### src/rtl/dispatch_pkg.sv
// Shared constants and types for the dispatch queue controller.
//   DATA_W  : instruction width
//   DEPTH   : entries per core queue (power of 2, >= 2)
//   ADDR_W  : log2(DEPTH); occupancy counters are ADDR_W+1 bits
//   entry_t : one queue slot, {fence, instr}; fences carry instr = 0
package dispatch_pkg;

  localparam int DATA_W = 32;
  localparam int DEPTH  = 8;
  localparam int ADDR_W = $clog2(DEPTH);

  typedef struct packed {
    logic              fence;
    logic [DATA_W-1:0] instr;
  } entry_t;

  // Build the slot written for an arbiter entry.
  function automatic entry_t make_entry(input logic is_fence, input logic [DATA_W-1:0] instr);
    entry_t e;
    e.fence = is_fence;
    e.instr = is_fence ? '0 : instr;
    return e;
  endfunction

endpackage

### src/rtl/dispatch_queue_ctrl_fifo.sv
// instr_fifo: synchronous FIFO of entry_t, DEPTH entries.
//   clk, reset : clock, synchronous active-high reset
//   push       : write wr_data (ignored when full)
//   wr_data    : entry to write
//   pop        : discard the head (ignored when empty)
//   head       : entry at the read pointer, straight from storage
//   count      : occupancy, 0..DEPTH
//   full/empty : count == DEPTH / count == 0
module instr_fifo
  import dispatch_pkg::*;
(
  input  logic            clk,
  input  logic            reset,
  input  logic            push,
  input  entry_t          wr_data,
  input  logic            pop,
  output entry_t          head,
  output logic [ADDR_W:0] count,
  output logic            full,
  output logic            empty
);

  localparam logic [ADDR_W:0] FULL_CNT = (ADDR_W + 1)'(DEPTH);

  entry_t            mem [DEPTH];
  logic [ADDR_W-1:0] wr_ptr;
  logic [ADDR_W-1:0] rd_ptr;
  logic              do_push;
  logic              do_pop;

  assign full    = (count == FULL_CNT);
  assign empty   = (count == '0);
  assign do_push = push && !full;
  assign do_pop  = pop && !empty;
  assign head    = mem[rd_ptr];

  // Pointers are ADDR_W bits wide, so they wrap modulo DEPTH on their own.
  always_ff @(posedge clk) begin
    if (reset) begin
      wr_ptr <= '0;
      rd_ptr <= '0;
      count  <= '0;
    end else begin
      if (do_push) wr_ptr <= wr_ptr + 1'b1;
      if (do_pop)  rd_ptr <= rd_ptr + 1'b1;
      case ({do_push, do_pop})
        2'b10:   count <= count + 1'b1;
        2'b01:   count <= count - 1'b1;
        default: count <= count;
      endcase
    end
  end

  // NOTE: storage is deliberately not reset; count/empty mask stale slots,
  // and leaving it out of reset lets the array map onto plain RAM.
  always_ff @(posedge clk) begin
    if (do_push) mem[wr_ptr] <= wr_data;
  end

endmodule

### src/rtl/dispatch_queue_ctrl.sv
// dispatch_queue_ctrl: buffers arbiter instructions in two per-core queues
// and issues them over valid/ready, with a fence barrier across both cores.
//   clk, reset          : clock, synchronous active-high reset
//   in_valid/in_ready   : arbiter handshake
//   in_instr            : instruction from the arbiter
//   in_core_sel         : 0 = core 1, 1 = core 2 (ignored for fences)
//   in_fence            : entry is a barrier, written to both queues
//   coreN_instr/valid   : head instruction offered to core N
//   coreN_ready         : core N consumes the head
//   count1/count2       : queue occupancy, fences included
//   fence_done          : one-cycle pulse the cycle after a fence retires
// Widths come from dispatch_pkg.
module dispatch_queue_ctrl
  import dispatch_pkg::*;
(
  input  logic              clk,
  input  logic              reset,
  input  logic              in_valid,
  input  logic [DATA_W-1:0] in_instr,
  input  logic              in_core_sel,
  input  logic              in_fence,
  output logic              in_ready,
  output logic [DATA_W-1:0] core1_instr,
  output logic              core1_valid,
  input  logic              core1_ready,
  output logic [DATA_W-1:0] core2_instr,
  output logic              core2_valid,
  input  logic              core2_ready,
  output logic [ADDR_W:0]   count1,
  output logic [ADDR_W:0]   count2,
  output logic              fence_done
);

  entry_t head1, head2, wr_entry;
  logic   full1, full2, empty1, empty2;
  logic   push1, push2, pop1, pop2;
  logic   accept;
  logic   fence_retire;
  logic   accept_en;

  // Holds in_ready low through reset and raises it the cycle after reset drops.
  always_ff @(posedge clk) begin
    if (reset) accept_en <= 1'b0;
    else       accept_en <= 1'b1;
  end

  // in_ready looks only at registered occupancy: a same-cycle pop never
  // frees a slot for the push.
  always_comb begin
    in_ready = 1'b0;
    if (accept_en) begin
      if (in_fence)         in_ready = !full1 && !full2;
      else if (in_core_sel) in_ready = !full2;
      else                  in_ready = !full1;
    end
  end

  assign accept   = in_valid && in_ready;
  assign push1    = accept && (in_fence || !in_core_sel);
  assign push2    = accept && (in_fence ||  in_core_sel);
  assign wr_entry = make_entry(in_fence, in_instr);

  // A fence head hides the core's valid until the other queue also reaches
  // its fence; then both fences leave together.
  assign core1_valid  = !empty1 && !head1.fence;
  assign core2_valid  = !empty2 && !head2.fence;
  assign core1_instr  = head1.instr;
  assign core2_instr  = head2.instr;
  assign fence_retire = !empty1 && !empty2 && head1.fence && head2.fence;
  assign pop1         = (core1_valid && core1_ready) || fence_retire;
  assign pop2         = (core2_valid && core2_ready) || fence_retire;

  always_ff @(posedge clk) begin
    if (reset) fence_done <= 1'b0;
    else       fence_done <= fence_retire;
  end

  instr_fifo u_q1 (
    .clk     (clk),
    .reset   (reset),
    .push    (push1),
    .wr_data (wr_entry),
    .pop     (pop1),
    .head    (head1),
    .count   (count1),
    .full    (full1),
    .empty   (empty1)
  );

  instr_fifo u_q2 (
    .clk     (clk),
    .reset   (reset),
    .push    (push2),
    .wr_data (wr_entry),
    .pop     (pop2),
    .head    (head2),
    .count   (count2),
    .full    (full2),
    .empty   (empty2)
  );

endmodule
### config.mk
export PLATFORM = ihp-sg13g2
export DESIGN_NAME = dispatch_queue_ctrl
export DESIGN_NICKNAME = d
export VERILOG_FILES = /design/src/rtl/dispatch_pkg.sv /design/src/rtl/dispatch_queue_ctrl_fifo.sv /design/src/rtl/dispatch_queue_ctrl.sv
export SDC_FILE = /design/constraint.sdc
export NUM_CORES = 1
export LEC_CHECK = 0
export BUFFER_PORTS_ARGS = -buffer_cell sg13g2_buf_2
export CORE_MARGIN = 20
export CORE_UTILIZATION = 55
export CTS_BUF_LIST = sg13g2_buf_8
export CTS_CLUSTER_DIAMETER = 50
export DETAILED_ROUTE_END_ITERATION = 10
export PLACE_DENSITY_LB_ADDON = 0.05
export SYNTH_ARGS = -nofsm -noshare
export SYNTH_HDL_FRONTEND = slang
export SYNTH_SLANG_ARGS = --single-unit
### constraint.sdc
create_clock -name clk -period 2.1 [get_ports clk]
set_clock_uncertainty 0.1 [all_clocks]
set_input_delay 0.42 -clock clk [delete_from_list [all_inputs] [get_ports clk]]
set_output_delay 0.42 -clock clk [all_outputs]
set_load 0.02 [all_outputs]
# Word level (Yosys, flattened, before mapping)
# Memories as Yosys holds them, arrays and structs flattened. A register that Yosys moved wholly into a read port is not among the register bits.
# Index checks and enable logic that the tools add are counted.
# op_classes
reduce_logical	30
addsub	8
n_mux	15
eq_ne	6
bitwise	0
order_cmp	0
shift	0
n_mul	0
div	0
# ops
op	n
$mux W32	1
$pmux W4 S2	2
$logic_and A1 B1 Y1	15
$add A3 B1 Y3 const B	4
$mux W3	4
$add A4 B1 Y4 const B	2
$eq A4 B4 Y1 const B	2
$logic_not A4 Y1	2
$mux W1	8
$sub A4 B1 Y4 const B	2
$logic_not A1 Y1	7
$eq A2 B1 Y1 const B	2
$eq A2 B2 Y1 const B	2
$logic_or A1 B1 Y1	4
$reduce_bool A2 Y1	2
# totals
in_bits	39
wordCells	69
output_inout_bits	76
latchBits	0
memories	2
reg_bits	22
rom_bits	0
ram_bits	528
# mem_list
name	words	word_bits	read_ports	rd_ports_with_merged_regs	wr	line_no	rtl
u_q1.mem	8	33	1	1	1	dispatch_queue_ctrl_fifo.sv:25	entry_t mem [DEPTH];
u_q2.mem	8	33	1	1	1	dispatch_queue_ctrl_fifo.sv:25	

# Depth between registers and ports, before layout
# Gate-level depths: netlist of run 1.
# depth
ltp_word	10
depth_mapped	13
depth_no_buf	6

# By module
# Synthesis of run 1 repeated with hierarchy kept, for this count alone.
# unflattened
cells_unflattened	1673
hier_area_um2	47784.0
# by_module_without_submodules
mod	area_per_inst_um2	seq_area_each_um2	cells_per_inst	instances
instr_fifo (u_q1)	23592.6	13569.9	806	1
instr_fifo (u_q2)	23530.9	13569.9	806	1
dispatch_queue_ctrl	660.4	98.0	61	1

# Worst setup path after synthesis of run 1
# Ideal clock, no wire load.
# synth_path
path_kind	input -> register
from	input port in_fence
to	memory u_q1.mem[2][32] in the netlist's numbering
n_path_buf	6
stages	11
setup_ns	0.122
required_time_ns	1.878
t_arrival_ns	1.442
setup_slack_ns	0.435
path_cell_list	buf_8 > inv_1 > buf_4 > nand2_1 > and4_1 > buf_4 > buf_8 > and4_1 > buf_8 > buf_8 > mux2_1
# synth_via
elab_chain_cells	7
word_cells_on_any_way	8
cone_classes	4 x mux; 4 x reduce/logical
# synth_rtl
element	line_no	rtl
start, declared	dispatch_queue_ctrl.sv:21	input logic in_fence,
$mux W1	dispatch_queue_ctrl.sv:52	if (in_fence) in_ready = !full1 && !full2;
$mux W1	dispatch_queue_ctrl.sv:51	if (accept_en) begin
$logic_and A1 B1 Y1	dispatch_queue_ctrl.sv:58	assign accept = in_valid && in_ready;
$logic_and A1 B1 Y1	dispatch_queue_ctrl.sv:59	assign push1 = accept && (in_fence || !in_core_sel);
$logic_and A1 B1 Y1	dispatch_queue_ctrl_fifo.sv:33	assign do_push = push && !full;
$mux W1	dispatch_queue_ctrl_fifo.sv:57	if (do_push) mem[wr_ptr] <= wr_data;
$mux W1 (implied by the code)	dispatch_queue_ctrl_fifo.sv:57	
end, declared	dispatch_queue_ctrl_fifo.sv:25	
# Several ways; a longest one is shown, not always the timed one.

==> metrics.yaml, run 1 <==
timing:
  fin_tns_setup_ns: 0
  hold-worst-slack_ns: 0.1437
  tightest_slew_ns: 0.4104
  finalCritPeriodShare_pct: 94.29
  rsz0062_at_grt: "false"
  fin_ws_ns: 0.1199
  layout_min_cycle_time_ns: 1.980
  finalHoldViolCount: 0
  maxSlewHeadroom_pct: 83.63
  finalSetupViolCount: 0
  fmax_ghz: 0.5050
  drv_slew: 0
  fanout_violations: 1
die:
  rows: 77
  ioPinCount: 115
  die-area_sq_um: 111800
  core-area_sq_um: 85500
  die_h_um: 334.3
  taps: 0
  start_util_pct: 55.72
  fp.dieW_um: 334.3
clock_network:
  clock-sinks: 556
  clock_path_buffers: 3
  clockRootBuffer: "buf_8"
  cts_hold_buffers: 0
  cts_made_buffers: 106
  cts_tree: "built"
  clkLatencyLatePin_ns: 0.39
  post-cts-setup-buffers: 0
  htreeDepth: 4
  cts.clk_slew.worst_paths_ns: 0.03
finish:
  nFillCells: 4067
  finalNonFillerCells: 2997
  final_nets: 2970
  fin_area_sq_um: 55560
  final_layout_size_suffix_gt1_share_pct: 13.08
  final_util_pct: 64.98
  diodes: 0
  syn_to_final_growth_pct: 16.61
min_path:
  hp-class: "in -> reg"
critical_path:
  required_ns: 1.58
  cp_top_family: "multiplexers"
  critical_path_class: "reg -> out"
  crit_chain: "buf_8 -> buf_4 -> mux4_1 -> mux2_1 -> buf_2"
  start_kind: "register"
  cp_slowest_stage_delay_ns: 0.26
  worstPathArrival_ns: 1.46
  crit_path_end_kind: "primary output"
  cpMaxStageDelayCell: "dfrbpq_2"
  worst-path-buf-inv: 3
  crit_fanout: 8
run:
  cap_violations: 0
power:
  power.density_nw_per_um2: 454.6
  leakage_nw: 2200
  ir_worst_vdd_mv: 27.57
  p_total_mw: 25.25
synth:
  yosys_most_used_dff: "dfrbpq_1"
  seq_area_frac_synth_pct: 57.17
  avgSynthCellArea_sq_um: 22.69
  syn_area_sq_um: 47640
  netlist_instances: 2100
  yosysWarnings: 1
  synth_cell_types: 36
  synth_seq_cells: 556
detailed_routing:
  wirelength_um: 86620
  wl_per_cell_um: 28.90
  route.detailed.drc: 0
  drt-initial-drc-count: 849
  vias: 17286
  via_per_inst: 5.768
  drtAntennaViolNets: 0
  drtPass1Iterations: 5
global_route:
  grt_pass1_wl_um: 131800
  grt_max_degree: 17
  grt_pass1_vias: 18173
  globalRouteTotalUtil_pct: 10.09
  overflow: 0
  antenna_found_initial: 0
place:
  gp_congestion: 0.4841
  dp.cells: 2823
  io_buffers: 114
  dpl_cell_area_sq_um: 52140
  dp_hpwl_um: 66260
  pre_cts_slack_ns: 0.06178
run_status:
  violations: "max-fanout violations"
  status: "finished with violations"
sequential cells by signal, indices dropped and copies added, names as in the netlist, named ones only:
name / cells
u_q2.count: 4
u_q1.wr_ptr: 3
u_q2.rd_ptr: 3
u_q1.mem: 264
u_q1.rd_ptr: 3
u_q1.count: 4
u_q2.wr_ptr: 3
fence_done: 1
u_q2.mem: 264
accept_en: 1
synth_stat cells, types with 11 or more instances:
cell	n	area, sq um
buf_2	46	417.3
dfrbpq_1	556	27240
nor2_1	26	188.7
buf_4	28	406.4
buf_1	103	747.5
o21ai_1	364	3302
nor2b_1	37	335.7
xnor2_1	11	159.7
nand2_1	403	2925
mux4_1	132	5030
mux2_1	235	4264
nand3_1	16	145.2
buf_8	66	1557
placed cells by master, fill, tap and decap left out, types with 2 or more instances in the layout:
cell | netlist | layout
nand4_1 | 6 | 6
nor2b_1 | 37 | 37
nand2_1 | 403 | 403
and4_1 | 6 | 6
nand2_2 | 2 | 2
inv_4 | 0 | 14
nand3b_1 | 6 | 6
inv_2 | 0 | 14
xnor2_1 | 11 | 11
and2_1 | 5 | 5
buf_1 | 103 | 189
o21ai_1 | 364 | 364
xor2_1 | 3 | 3
and3_1 | 2 | 2
mux4_1 | 132 | 132
nand3_1 | 16 | 16
a21o_1 | 3 | 3
buf_2 | 46 | 174
mux2_1 | 235 | 235
inv_8 | 0 | 2
nor2_1 | 26 | 26
inv_1 | 8 | 30
dfrbpq_2 | 0 | 4
buf_8 | 66 | 140
or2_1 | 4 | 4
buf_4 | 28 | 33
nor2_2 | 5 | 5
nand2b_1 | 4 | 4
tiehi | 1 | 556
dfrbpq_1 | 556 | 552
a21oi_1 | 9 | 9
nor3_1 | 3 | 3
kinds of logic (layout without fill, tap and decap cells):
| logic type | Yosys count | count (layout) | share of synthesized area [%] |
|---|---|---|---|
| buf+inv | 254 | 596 | 6.942 |
| xor+xnor | 14 | 14 | 0.4265 |
| compound gates | 379 | 379 | 7.266 |
| other cells | 1 | 556 | 0.01523 |
| flops | 556 | 556 | 57.17 |
| mux | 368 | 368 | 19.55 |
| simple gates | 528 | 528 | 8.633 |
path summary, 6_finish.rpt:
check,startpoint,to,slack [ns],cells past startpoint
max,register,core1_instr[18],0.12,5
min reg2reg,u_q2.mem[1][32]$_DFFE_PP_,u_q2.mem[1][32]$_DFFE_PP_,0.18,2
max reg2reg,u_q1.count[0]$_SDFFE_PP0P_,u_q1.mem[5][4]$_DFFE_PP_,0.25,9
min,reset,fence_done$_SDFF_PP0_,0.14,2
where the power goes:
group / internal [mW] / switching (mW)
combinational: 1.06 / 1.21
clock: 4.40 / 3.11
sequential: 15.2 / 0.252
total: 20.7 / 4.57
layout make-up:
class | instances | area, sq um | share of cell area [%]
clock buffer | 122 | 2878 | 5.180
tie | 556 | 4035 | 7.263
inverter | 8 | 43.55 | 0.07838
timing repair buffer | 414 | 3854 | 6.937
multi-input combinational | 1289 | 17090 | 30.76
clock inverter | 52 | 410.1 | 0.7381
sequential | 556 | 27250 | 49.04
worst reg2reg max path, stage delays in order, from the launching register on:
cell      delay [ns]
dfrbpq_1        0.26
nor2_2          0.12
nand2_1         0.08
and4_1          0.24
buf_1           0.17
nand3_1         0.20
buf_4           0.16
buf_4           0.09
buf_1           0.17
o21ai_1         0.13
metal layers:
metal   part of all wire (%)  wire (um)  up-vias  track usage, %
Metal5                 0.031         27        -               0
Metal1                     -          -     9070               -
Metal2                    56      48100     8025           25.21
Metal3                    43      37400      188           16.07
Metal4                   1.3       1083        3               0
what timing repair did:
item	4_1_cts	5_1_grt
gates cloned	0	0
setup endpoints to repair	44	41
endpoints found under the hold margin	0	0
resized for setup	20	16
(Power assumes the default switching activity.)
==> inputs of run 2 (changes only) <==
SYNTH_HIERARCHICAL = 1   (was default)
TNS_END_PERCENT = 20   (was default)
==> metrics.yaml, run 2 <==
critical_path:
  worstPathArrival_ns: 1.48
  crit_path_end_kind: "primary output"
  required_ns: 1.58
  crit_fanout: 8
  start_kind: "register"
  critical_path_class: "reg -> out"
finish:
  reg_top3: "u_q1/mem: 264 flops, u_q2/mem: 264 flops"
  syn_to_final_growth_pct: 17.59
  final_common_cell: "mux2_1"
  final_cell_mix: "mux2_1 (600), tiehi (556), dfrbpq_1 (553)"
  final_layout_size_suffix_gt1_share_pct: 16.33
  diodes: 0
  final_nets: 2557
  fin_area_sq_um: 56190
  nFillCells: 3796
clock_network:
  clkLatencyLatePin_ns: 0.38
  clockRootBuffer: "buf_8"
  cts_made_buffers: 110
  clock-sinks: 556
  clock_path_buffers: 3
  cts_hold_buffers: 0
  cts_tree: "built"
  cts.clk_slew.worst_paths_ns: 0.03
  htreeDepth: 4
global_route:
  grt_max_degree: 17
  grt_pass1_vias: 16678
  grt_pass1_wl_um: 124900
  overflow: 0
  globalRouteTotalUtil_pct: 9.641
  antenna_found_initial: 0
timing:
  tightest_slew_ns: 0.4799
  finalHoldViolCount: 0
  fanout_violations: 1
  hold-worst-slack_ns: 0.08878
  drv_slew: 0
  maxSlewHeadroom_pct: 80.86
  rsz0062_at_grt: "true"
  fin_tns_setup_ns: 0
  finalCritPeriodShare_pct: 95.29
  finalSetupViolCount: 0
  layout_min_cycle_time_ns: 2.001
  fmax_ghz: 0.4997
die:
  rows: 77
  die_h_um: 334.8
  die-area_sq_um: 112100
  taps: 0
  fp.dieW_um: 334.8
  start_util_pct: 55.80
  ioPinCount: 115
  core-area_sq_um: 85640
detailed_routing:
  wl_metal2_um: 43840
  wirelength_um: 81950
  drtPass1Iterations: 5
  route.detailed.drc: 0
  route.metal3.wl_um: 37510
  drtAntennaViolNets: 0
  drt-initial-drc-count: 492
  via_per_inst: 5.732
  vias: 14776
  dr_wl_metal4_um: 593
  wl_per_cell_um: 31.79
power:
  swShare_pct: 16.38
  leakage_nw: 2227
  power.density_nw_per_um2: 438.6
  combPwrFrac_pct: 6.4
  power.share.clock_pct: 31.2
  internal_power_mw: 20.60
  ir_worst_vdd_mv: 5.720
  p_seq_share_pct: 62.4
  switchingPower_mw: 4.037
place:
  io_buffers: 114
  dpl_cell_area_sq_um: 52390
  gp_congestion: 0.5012
  dp_hpwl_um: 60950
synth:
  yosysMostFrequentCell: "mux2_1"
  synth_seq_cells: 556
  syn_area_sq_um: 47780
  yosysTopAreaCell: "dfrbpq_1"
  avgSynthCellArea_sq_um: 28.56
  synth.area.top_cells: "dfrbpq_1 (57%), mux2_1 (23%), mux4_1 (11%)"
  yosysWarnings: 5
  synth_top_area_share_pct: 57.00
  yosys_most_used_dff: "dfrbpq_1"
  netlist_instances: 1673
  seq_area_frac_synth_pct: 57.00
  synth_common_cells: "mux2_1 (600), dfrbpq_1 (556), mux4_1 (132)"
  synth_cell_types: 32
run:
  cap_violations: 0
run_status:
  status: "finished with violations"
  violations: "max-fanout violations"
min_path:
  hp-class: "in -> reg"
==> run 2: power by group through the flow <==
stage / registers [mW] / clock network, mW / logic (mW)
floorplan: 15.4 / 0 / 1.16
finish: 15.4 / 7.69 / 1.58
global route: 15.4 / 8.18 / 1.73
global placement: 15.5 / 0 / 1.56
detailed placement: 15.5 / 0 / 1.58
CTS: 15.4 / 7.74 / 1.59
==> run 2: final timing paths <==
check | cells after the start | slack [ns] | end | from
hold / removal | 2 | 0.09 | accept_en$_DFF_P_ | reset
hold reg to reg | 1 | 0.22 | u_q1/mem[0][23]$_DFFE_PP_ | u_q1/mem[0][23]$_DFFE_PP_
setup / recovery | 5 | 0.1 | core2_instr[9] | register
setup reg to reg | 12 | 0.13 | u_q2/mem[7][15]$_DFFE_PP_ | u_q1/count[2]$_SDFFE_PP0P_
==> run 2: timing repair <==
action | CTS | global route
hold endpoints to repair | 0 | 0
endpoints found under the setup margin | 59 | 306
gates resized for setup | 58 | 26
setup buffers | 0 | 5
pin swaps | 0 | 2
gates cloned | 0 | 0
==> run 2: cell families after synthesis <==
group	synth area share, %
compound gates	0.8580
xor+xnor	0.2430
buf+inv	6.037
flops	57.00
mux	33.31
other cells	0.04557
simple gates	2.506
==> run 2: area by class of cell <==
type	count	area, sq um	share of cell area (%)
tie	556	4035	7.181
timing repair buffer	376	3823	6.804
clock inverter	44	342.9	0.6103
sequential	556	27240	48.48
clock buffer	128	3019	5.373
multi-input combinational	904	17650	31.41
inverter	14	76.20	0.1356
==> run 2: metal layers <==
layer   GRT usage [%]  vias up  share of wire [%]
Metal1              -     7881                  -
Metal2          23.02     6775                 53
Metal4              0        6               0.72
Metal5              0        -              0.018
Metal3          16.19      114                 46
==> run 2: critical path, cell delays in order (launching register included) <==
cell	delay, ns
dfrbpq_2	0.28
buf_8	0.15
buf_4	0.14
mux4_1	0.24
mux2_1	0.17
buf_2	0.12
==> run 2: metrics by stage <==
step,worst slack [ns],cells,util (%),power (mW)
global route,-0.02523,2578,65.61,25.33
global placement,-0.1143,2401,61.18,17.08
floorplan,0.01215,2226,-,16.59
CTS,0.003749,2573,65.37,24.72
finish,0.09883,2578,65.61,24.64
detailed placement,-0.03003,2401,61.18,17.10
